==> config.mk <==
export PLATFORM = ihp-sg13g2
export DESIGN_NAME = pipeline_sequencer_flat
export DESIGN_NICKNAME = d
export VERILOG_FILES = /design/src/rtl/pipeline_sequencer_pkg.sv /design/src/rtl/pipeline_sequencer_if.sv /design/src/rtl/pipeline_sequencer_stage_valid_tracker.sv /design/src/rtl/pipeline_sequencer.sv /design/src/flat_wrapper.sv
export SDC_FILE = /design/constraint.sdc
export NUM_CORES = 1
export LEC_CHECK = 0
export ABC_AREA = 1
export BUFFER_PORTS_ARGS = -buffer_cell sg13g2_buf_2
export CAP_MARGIN = 20
export CORE_UTILIZATION = 40
export CTS_BUF_LIST = sg13g2_buf_4 sg13g2_buf_8 sg13g2_buf_16
export DETAILED_ROUTE_END_ITERATION = 16
export PLACE_DENSITY = 0.65
export SLEW_MARGIN = 20
export SYNTH_ARGS = -nofsm -noshare
export SYNTH_HDL_FRONTEND = slang
export SYNTH_HIERARCHICAL = 1
export SYNTH_SLANG_ARGS = --single-unit
==> constraint.sdc <==
create_clock -name clk -period 1.6 [get_ports clk]
set_input_delay 0.4 -clock clk [delete_from_list [all_inputs] [get_ports clk]]
set_output_delay 0.4 -clock clk [all_outputs]
set_load 0.005 [all_outputs]
==> src/rtl/pipeline_sequencer_pkg.sv <==
// Shared pipeline encodings: FSM states, stage indices and
// valid-vector update operations.
package pipe_pkg;

  typedef enum logic [1:0] {
    S_IDLE  = 2'd0,
    S_RUN   = 2'd1,
    S_FLUSH = 2'd2,
    S_HALT  = 2'd3
  } state_t;

  localparam int STG_IF = 0;
  localparam int STG_ID = 1;
  localparam int STG_EX = 2;
  localparam int STG_WB = 3;

  typedef enum logic [2:0] {
    V_HOLD,
    V_SHIFT,
    V_BUBBLE,
    V_FLUSH,
    V_CLEAR
  } vop_t;

endpackage

==> src/rtl/pipeline_sequencer_if.sv <==
// Run-control requests in, stage enables and status out.
// master drives requests, slave is the sequencer.
interface pipeline_sequencer_if #(
  parameter int CNT_W = 16
);
  logic             run_en;
  logic             resume;
  logic             restart;
  logic             halt_req;
  logic             flush_req;
  logic             hazard;
  logic             if_en;
  logic             id_en;
  logic             ex_en;
  logic             wb_en;
  logic             if_id_clr;
  logic             id_ex_clr;
  logic             pipe_rst;
  logic             halted;
  logic [1:0]       state;
  logic             wb_valid;
  logic [CNT_W-1:0] retired;

  modport master (
    output run_en, resume, restart,
    output halt_req, flush_req, hazard,
    input  if_en, id_en, ex_en, wb_en,
    input  if_id_clr, id_ex_clr,
    input  pipe_rst, halted, state,
    input  wb_valid, retired
  );

  modport slave (
    input  run_en, resume, restart,
    input  halt_req, flush_req, hazard,
    output if_en, id_en, ex_en, wb_en,
    output if_id_clr, id_ex_clr,
    output pipe_rst, halted, state,
    output wb_valid, retired
  );
endinterface

==> src/rtl/pipeline_sequencer_stage_valid_tracker.sv <==
// Per-stage live-instruction vector and retired count.
// vld[0] is IF, vld[3] is WB.
module stage_valid_tracker
  import pipe_pkg::*;
#(
  parameter int CNT_W = 16
) (
  input  logic             clk,
  input  logic             rst_n,
  input  vop_t             op,
  input  logic             wb_en,
  output logic [3:0]       vld,
  output logic [CNT_W-1:0] retired
);

  // Advance, bubble or clear the valid vector; count retires
  always_ff @(posedge clk or negedge rst_n) begin
    if (!rst_n) begin
      vld     <= '0;
      retired <= '0;
    end else if (op == V_CLEAR) begin
      vld     <= '0;
      retired <= '0;
    end else begin
      if (wb_en && vld[STG_WB])
        retired <= retired + CNT_W'(1);
      unique case (op)
        V_SHIFT:  vld <= {vld[2:0], 1'b1};
        V_BUBBLE: vld <= {vld[2], 1'b0, vld[1:0]};
        V_FLUSH:  vld <= {vld[2], 3'b000};
        default:  vld <= vld;
      endcase
    end
  end

endmodule

==> src/rtl/pipeline_sequencer.sv <==
// Run-control and hazard sequencer for the IF/ID/EX/WB pipe:
// Mealy enables/clears, registered FSM and status.
module pipeline_sequencer
  import pipe_pkg::*;
#(
  parameter int FLUSH_CYCLES = 2,
  parameter int CNT_W        = 16
) (
  input logic                 clk,
  input logic                 rst_n,
  pipeline_sequencer_if.slave bus
);

  localparam logic [2:0] FL_LOAD = 3'(FLUSH_CYCLES - 1);
  localparam state_t FL_NEXT =
    (FLUSH_CYCLES == 1) ? S_RUN : S_FLUSH;

  state_t     state_q;
  logic       halted_q;
  logic       prst_q;
  logic [2:0] fl_cnt;

  logic [3:0] en;
  logic       clr_ifid;
  logic       clr_idex;
  vop_t       vop;
  logic [3:0] vld;

  logic do_halt;
  logic do_flush;
  logic do_haz;
  logic do_none;

  assign do_halt  = bus.halt_req;
  assign do_flush = bus.flush_req & ~bus.halt_req;
  assign do_haz   = bus.hazard & ~bus.flush_req
                  & ~bus.halt_req;
  assign do_none  = ~bus.hazard & ~bus.flush_req
                  & ~bus.halt_req;

  // Same-cycle enables, clears and valid-vector op
  always_comb begin
    en       = '0;
    clr_ifid = 1'b0;
    clr_idex = 1'b0;
    vop      = V_HOLD;
    if (bus.restart) begin
      vop = V_CLEAR;
    end else if (bus.run_en) begin
      unique case (state_q)
        S_RUN: begin
          unique case (1'b1)
            do_halt: en[STG_WB] = 1'b1;
            do_flush: begin
              en[STG_IF] = 1'b1;
              en[STG_WB] = 1'b1;
              clr_ifid   = 1'b1;
              clr_idex   = 1'b1;
              vop        = V_FLUSH;
            end
            do_haz: begin
              en[STG_EX] = 1'b1;
              en[STG_WB] = 1'b1;
              clr_idex   = 1'b1;
              vop        = V_BUBBLE;
            end
            do_none: begin
              en  = '1;
              vop = V_SHIFT;
            end
            default: ;
          endcase
        end
        S_FLUSH: begin
          if (do_halt) begin
            en[STG_WB] = 1'b1;
          end else begin
            en[STG_IF] = 1'b1;
            en[STG_WB] = 1'b1;
            clr_ifid   = 1'b1;
            clr_idex   = 1'b1;
            vop        = V_FLUSH;
          end
        end
        default: ;
      endcase
    end
  end

  // Run-control FSM with registered status outputs
  always_ff @(posedge clk or negedge rst_n) begin
    if (!rst_n) begin
      state_q  <= S_IDLE;
      halted_q <= 1'b0;
      prst_q   <= 1'b0;
      fl_cnt   <= '0;
    end else begin
      prst_q <= 1'b0;
      if (bus.restart) begin
        state_q  <= S_IDLE;
        halted_q <= 1'b0;
        prst_q   <= 1'b1;
        fl_cnt   <= '0;
      end else if (bus.run_en) begin
        unique case (state_q)
          S_IDLE: state_q <= S_RUN;
          S_RUN: begin
            if (do_halt) begin
              state_q  <= S_HALT;
              halted_q <= 1'b1;
            end else if (do_flush) begin
              state_q <= FL_NEXT;
              fl_cnt  <= FL_LOAD;
            end
          end
          S_FLUSH: begin
            if (do_halt) begin
              state_q  <= S_HALT;
              halted_q <= 1'b1;
            end else if (do_flush) begin
              state_q <= FL_NEXT;
              fl_cnt  <= FL_LOAD;
            end else if (fl_cnt == '0) begin
              state_q <= S_RUN;
            end else begin
              fl_cnt <= fl_cnt - 3'd1;
            end
          end
          S_HALT: begin
            if (bus.resume) begin
              state_q  <= S_RUN;
              halted_q <= 1'b0;
            end
          end
          default: state_q <= S_IDLE;
        endcase
      end
    end
  end

  stage_valid_tracker #(
    .CNT_W (CNT_W)
  ) u_trk (
    .clk     (clk),
    .rst_n   (rst_n),
    .op      (vop),
    .wb_en   (en[STG_WB]),
    .vld     (vld),
    .retired (bus.retired)
  );

  assign bus.if_en     = en[STG_IF];
  assign bus.id_en     = en[STG_ID];
  assign bus.ex_en     = en[STG_EX];
  assign bus.wb_en     = en[STG_WB];
  assign bus.if_id_clr = clr_ifid;
  assign bus.id_ex_clr = clr_idex;
  assign bus.pipe_rst  = prst_q;
  assign bus.halted    = halted_q;
  assign bus.state     = state_q;
  assign bus.wb_valid  = vld[STG_WB];

endmodule
==> src/flat_wrapper.sv <==
// flat-port wrapper written by rule: the top's interface ports become plain ports
module pipeline_sequencer_flat import pipe_pkg::*;
#(
  parameter int FLUSH_CYCLES = 2,
  parameter int CNT_W        = 16
)
  (clk, rst_n, bus_run_en, bus_resume, bus_restart, bus_halt_req, bus_flush_req, bus_hazard, bus_if_en, bus_id_en, bus_ex_en, bus_wb_en, bus_if_id_clr, bus_id_ex_clr, bus_pipe_rst, bus_halted, bus_state, bus_wb_valid, bus_retired);
  pipeline_sequencer_if #(.CNT_W(CNT_W)) bus_i ();
  input logic clk;
  input logic rst_n;
  input wire logic [$bits(bus_i.run_en)-1:0] bus_run_en;
  input wire logic [$bits(bus_i.resume)-1:0] bus_resume;
  input wire logic [$bits(bus_i.restart)-1:0] bus_restart;
  input wire logic [$bits(bus_i.halt_req)-1:0] bus_halt_req;
  input wire logic [$bits(bus_i.flush_req)-1:0] bus_flush_req;
  input wire logic [$bits(bus_i.hazard)-1:0] bus_hazard;
  output wire logic [$bits(bus_i.if_en)-1:0] bus_if_en;
  output wire logic [$bits(bus_i.id_en)-1:0] bus_id_en;
  output wire logic [$bits(bus_i.ex_en)-1:0] bus_ex_en;
  output wire logic [$bits(bus_i.wb_en)-1:0] bus_wb_en;
  output wire logic [$bits(bus_i.if_id_clr)-1:0] bus_if_id_clr;
  output wire logic [$bits(bus_i.id_ex_clr)-1:0] bus_id_ex_clr;
  output wire logic [$bits(bus_i.pipe_rst)-1:0] bus_pipe_rst;
  output wire logic [$bits(bus_i.halted)-1:0] bus_halted;
  output wire logic [$bits(bus_i.state)-1:0] bus_state;
  output wire logic [$bits(bus_i.wb_valid)-1:0] bus_wb_valid;
  output wire logic [$bits(bus_i.retired)-1:0] bus_retired;
  assign bus_i.run_en = bus_run_en;
  assign bus_i.resume = bus_resume;
  assign bus_i.restart = bus_restart;
  assign bus_i.halt_req = bus_halt_req;
  assign bus_i.flush_req = bus_flush_req;
  assign bus_i.hazard = bus_hazard;
  assign bus_if_en = bus_i.if_en;
  assign bus_id_en = bus_i.id_en;
  assign bus_ex_en = bus_i.ex_en;
  assign bus_wb_en = bus_i.wb_en;
  assign bus_if_id_clr = bus_i.if_id_clr;
  assign bus_id_ex_clr = bus_i.id_ex_clr;
  assign bus_pipe_rst = bus_i.pipe_rst;
  assign bus_halted = bus_i.halted;
  assign bus_state = bus_i.state;
  assign bus_wb_valid = bus_i.wb_valid;
  assign bus_retired = bus_i.retired;
  pipeline_sequencer #(.FLUSH_CYCLES(FLUSH_CYCLES), .CNT_W(CNT_W)) u_core (.clk(clk), .rst_n(rst_n), .bus(bus_i));
endmodule
==> reports/results.ini, run 1 <==
[outcome]
status = finished, final reports clean

[sta]
fin_crit_sh_pct = 91.6
hold_viol_final = 0
setup_violations = 0
slew_headroom_pct = 90.7
fanout_violations = 0
maxSlewViolCount = 0
tightest_slew_ns = 0.233
skew_ns = 0.00342
fmax_ghz = 0.683
rsz0062_at_grt = no
layout_min_cycle_time_ns = 1.46
fin_setup_tns_ns = 0

[pwr]
p_leak_uw = 0.219
vdd_ir_drop_max_uv = 2820
powerDensity_nw_per_um2 = 455

[floorplan]
dieHeight_um = 118
initial_utilization_pct = 42.2
core_area_um2 = 6550
ios = 35
tap_cells = 0
die_x_um = 118
rows = 21
die-area_um2 = 14000

[global_route]
antenna_found_initial = 0
grt_pass1_wl_um = 8040
grt_max_degree = 9
grt_usage_pct = 5.12
grt_pass1_vias = 1397
overflow = 0

[setup_path]
path_class = flop to output port
end_kind = output port
r2r-end = u_core/u_trk/retired[6]
r2r_slack_ns = 0.20
r2r-start = u_core/bus.state[1]
arrival_ns = 1.06
critPathLaunch = u_core/bus.state[1]
cp.required_ns = 1.20
crit_end = bus_id_en
rr_worst_depth = 13
startpoint_type = flop
cp_max_fo = 7

[final_layout]
drive_above_1_share_pct = 23.0
utilization_pct = 49.5
instances_no_fill = 256
diodes = 0
area_delta_synth_final_pct = 17.3
stdcell_area_um2 = 3240
final_nets = 265

[flow_run]
max_cap_violations = 0

[clocking]
cts_max_path_buffers = 2
cts_made_buffers = 5
cts.sink_count = 27
clk_latency_ns = 0.19
cts.htree.levels = 2
cts_tree = built
root_buffer = buf_4
clk_pin_slew_worst_paths_ns = 0.05

[logic_synthesis]
synthCells = 204
syn-cell-area_um2 = 2760
synth_xor_area_share_pct = 1.05
synth_compound_area_share_pct = 7.88
synthDistinctLibCells = 22
synth_comb_area_leader = simple AND/OR/NAND/NOR gates
ys_seq_elements = 27
avgSynthCellArea_um2 = 13.5
synth_fp_nets = 212
synthMuxAreaShare_pct = 0
ys_seq_area_share_pct = 47.9
synthSimpleGateAreaFrac_pct = 36.0
ys_warn_count = 5

[drt]
wl_metal4_um = 69
num_vias = 1422
initialDrtViolationCount = 66
wl_metal3_um = 2150
drt_pass1_iterations = 4
wl_metal2_um = 2780
avgRoutedWirePerCell_um = 19.5
finalWirelength_um = 5000
drtAntennaViolNets = 0
routed_via_density = 5.55
drc = 0

[place]
dpl.cell_count = 247
io_buffer_count = 34
globalplace.congestion = 0.452
hpwl_um = 4050
place_area_um2 = 3140

[hold_path]
hold_depth = 2
hold_path.class = flop to flop

[cell families after synthesis]
family	count (synthesis)
compound gates	23
buf+inv	33
xor+xnor	2
flops	27
simple gates	119
[timing repair]
item	CTS	global route
endpoints found under the setup margin	0	10
gates resized for setup	0	2
setup buffers	0	3
hold buffers	0	0
[how the worst min path moves through the flow]
stage / from / to / slack [ns]
2_1_floorplan: u_core/fl_cnt[2] / u_core/fl_cnt[2] / 0.26
3_3_place_gp: u_core/fl_cnt[2] / u_core/fl_cnt[2] / 0.28
3_5_place_dp: u_core/fl_cnt[2] / u_core/fl_cnt[2] / 0.28
4_1_cts: u_core/fl_cnt[2] / u_core/fl_cnt[2] / 0.29
5_1_grt: u_core/fl_cnt[2] / u_core/fl_cnt[2] / 0.33
6_report: u_core/fl_cnt[2] / u_core/fl_cnt[2] / 0.29
[flip-flops by register name, indices dropped and copies added (netlist names)]
name	flops
u_core/u_trk/retired	16
u_core/u_trk/vld	4
u_core/fl_cnt	3
u_core/bus.state	2
u_core/bus.halted	1
u_core/bus.pipe_rst	1
[synth_stat cells, drive strengths merged]
| master | instances | share of area, % |
|---|---|---|
| a21oi | 14 | 4.6 |
| inv | 31 | 6.6 |
| a21o | 2 | 0.92 |
| a22oi | 1 | 0.39 |
| nor2b | 6 | 2.0 |
| nand2 | 46 | 13 |
| and2 | 3 | 0.98 |
| nor3 | 16 | 5.8 |
| xnor2 | 1 | 0.53 |
| buf | 2 | 0.59 |
| dfrbpq | 27 | 48 |
| nand2b | 2 | 0.66 |
| nor2 | 30 | 8.4 |
| o21ai | 6 | 2.0 |
| xor2 | 1 | 0.53 |
| nand3 | 16 | 5.3 |
[per-stage QoR]
stage | setup slack, ns | power, uW | hold slack, ns
after floorplan | 0.225 | 1150 | 0.259
after detailed placement | 0.00739 | 1230 | 0.276
after CTS | 0.0546 | 1480 | 0.292
final | 0.135 | 1480 | 0.290
after global routing | 0.0221 | 1540 | 0.325
after global placement | 0.0537 | 1230 | 0.276
[metal layers]
metal   share of wire, %  up-vias  GRT usage (%)
Metal2                56      630           13.0
Metal3                43       19           7.97
Metal5                 0        -              0
Metal4               1.4        0          0.205
Metal1                 -      773              -
[critical path: stages, from the launching register on]
cell	delay [ns]
dfrbpq_2	0.24
inv_4	0.04
nand2_2	0.06
nor2_2	0.09
inv_1	0.05
buf_1	0.09
nor3_2	0.09
nor2b_1	0.12
buf_2	0.09
[area by class of cell]
class	instances	area (um^2)
timing repair buffer	48	414
fill	396	3310
multi-input combinational	144	1240
clock inverter	1	5.44
clock buffer	5	72.6
inverter	31	181
sequential	27	1330
[power breakdown]
group / switching (uW) / total (uW) / internal (uW)
combinational: 136 / 232 / 95.9
clock: 134 / 252 / 117
sequential: 30.8 / 992 / 961
total: 301 / 1480 / 1170
[cells in the final DEF (no fill, tap or decap), drive strengths merged]
| master | n |
|---|---|
| a21oi | 14 |
| and2 | 3 |
| buf | 53 |
| dfrbpq | 27 |
| nand3 | 16 |
| nor3 | 16 |
| nand2 | 46 |
| o21ai | 6 |
| nor2 | 30 |
| a21o | 2 |
| nand2b | 2 |
| a22oi | 1 |
| nor2b | 6 |
| xnor2 | 1 |
| inv | 32 |
| xor2 | 1 |
Power figures use the tool's default switching activity.
==> inputs of run 2 (changes only) <==
--- a/config.mk
+++ b/config.mk
@@ -6,7 +6,7 @@
 export NUM_CORES = 1
 export LEC_CHECK = 0
 export ABC_AREA = 1
-export BUFFER_PORTS_ARGS = -buffer_cell sg13g2_buf_2
+export BUFFER_PORTS_ARGS = -buffer_cell sg13g2_buf_4
 export CAP_MARGIN = 20
 export CORE_UTILIZATION = 40
 export CTS_BUF_LIST = sg13g2_buf_4 sg13g2_buf_8 sg13g2_buf_16
==> run 2 against run 1 <==
  * Clock power rose by 2%
  * Power rose by 1.7%
  * Critical path depth fell by 1
  * Die area did not move
  * Hold slack improved by 0.0044 ns
  * Core utilization rose by 2.7 points
  * Via count fell by 2.9%
  * Highest routed layer unchanged
==> reports/results.ini, run 2 (synthesis gave the netlist of run 1 again) <==
[final_layout]
stdcell_area_um2 = 3420
largestRegisters = u_core/u_trk/retired (16), u_core/u_trk/vld (4), u_core/fl_cnt (3)
utilization_pct = 52.2
drive_above_1_share_pct = 23.6
layout_commonest_cell = buf_4
instances_no_fill = 254
regMostFlops = u_core/u_trk/retired
area_delta_synth_final_pct = 23.8
largest_register_ffs = 16
final_nets = 263
final_cell_mix = 40 x buf_4, 39 x nand2_1, 29 x inv_1
diodes = 0

[outcome]
status = finished, final reports clean

[pwr]
p_leak_uw = 0.212
powerDensity_nw_per_um2 = 439
vdd_ir_drop_max_uv = 5730
total_power_uw = 1500

[sta]
fin_crit_sh_pct = 93.7
fmax_ghz = 0.667
rsz0062_at_grt = no
slew_headroom_pct = 90.8
skew_ns = 0.00420
fin_setup_tns_ns = 0
hold_viol_final = 0
maxSlewViolCount = 0
setup_violations = 0
fanout_violations = 0
tightest_slew_ns = 0.231
layout_min_cycle_time_ns = 1.50

[global_route]
grt_max_degree = 9
antenna_found_initial = 0
gr-usage-metal2_pct = 14.3
overflow = 0
grt_busiest_layer = Metal2
grt_pass1_vias = 1455
gr-usage-metal3_pct = 8.10
grt_usage_pct = 5.41
grt_pass1_wl_um = 8420
grtUsagemetal4_pct = 0

[setup_path]
r2r-end = u_core/u_trk/retired[13]
path_class = flop to output port
worstPathCellList = nand2_2 -> nor2_2 -> inv_1 -> buf_1 -> nor3_2 -> nor2b_2 -> buf_4
startpoint_type = flop
cp.required_ns = 1.20
rr_worst_depth = 9
slowest_stage = dfrbpq_2
end_kind = output port
slowest_delay_ns = 0.24
arrival_ns = 1.10
r2r-start = u_core/bus.state[1]
critPathLaunch = u_core/bus.state[0]
cp_max_fo = 7
r2r_slack_ns = 0.19
crit_end = bus_id_en

[clocking]
cts_tree = built
cts.sink_count = 27
ctsHoldBuffers = 0
clk_latency_ns = 0.20
cts.htree.levels = 2
cts_max_path_buffers = 2
root_buffer = buf_4
cts_made_buffers = 5
clk_pin_slew_worst_paths_ns = 0.05

[floorplan]
ios = 35
rows = 21
core_area_um2 = 6550
die_x_um = 118
dieHeight_um = 118
die-area_um2 = 14000
initial_utilization_pct = 42.2
tap_cells = 0

[flow_run]
max_cap_violations = 0

[drt]
drc = 0
num_vias = 1381
drtAntennaViolNets = 0
avgRoutedWirePerCell_um = 20.1
routed_via_density = 5.44
drt_pass1_iterations = 4
initialDrtViolationCount = 51
finalWirelength_um = 5090

[place]
hpwl_um = 4140
globalplace.congestion = 0.452
place_area_um2 = 3330
dpl.cell_count = 247
io_buffer_count = 34

[hold_path]
hold_path.class = flop to flop

run 2: worst min path at each step:
stage	start	endpoint	cells past startpoint
after floorplan	u_core/fl_cnt[2]	u_core/fl_cnt[2]	2
after global placement	u_core/u_trk/vld[1]	u_core/u_trk/vld[1]	2
after detailed placement	u_core/u_trk/vld[1]	u_core/u_trk/vld[1]	2
after CTS	u_core/u_trk/vld[1]	u_core/u_trk/vld[1]	2
after global routing	bus_restart	u_core/bus.pipe_rst	1
final	u_core/u_trk/vld[1]	u_core/u_trk/vld[2]	2
run 2: power by group:
part           internal (uW)  total [uW]  switching [uW]
logic                    114         256             142
clock network            117         256             138
registers                961         989            27.8
run 2: routing by layer:
metal | vias to the layer above | routed length (um)
Metal4 | 0 | 61
Metal1 | 767 | -
Metal3 | 8 | 2120
Metal2 | 606 | 2910
Metal5 | - | 0
run 2: stage by stage:
step                      hold slack [ns]  setup WS [ns]
after floorplan                     0.259          0.225
after global placement              0.284         0.0849
after detailed placement            0.283         0.0226
after CTS                           0.296         0.0120
after global routing                0.299        0.00487
final                               0.294          0.100
run 2: final cells by class:
type,instances,area (um^2)
inverter,31,181
multi-input combinational,144,1250
sequential,27,1330
timing repair buffer,46,590
fill,385,3130
clock buffer,5,72.6
clock inverter,1,5.44
run 2: worst max-delay path, delay by kind of cell, from the launching register on:
kind	cells	cell delay, ns
buf+inv	3	0.23
flops	1	0.24
simple gates	4	0.44
run 2: what timing repair did:
item,in CTS,in global routing
endpoints found under the setup margin,0,3
setup buffers,0,1
resized for setup,0,3
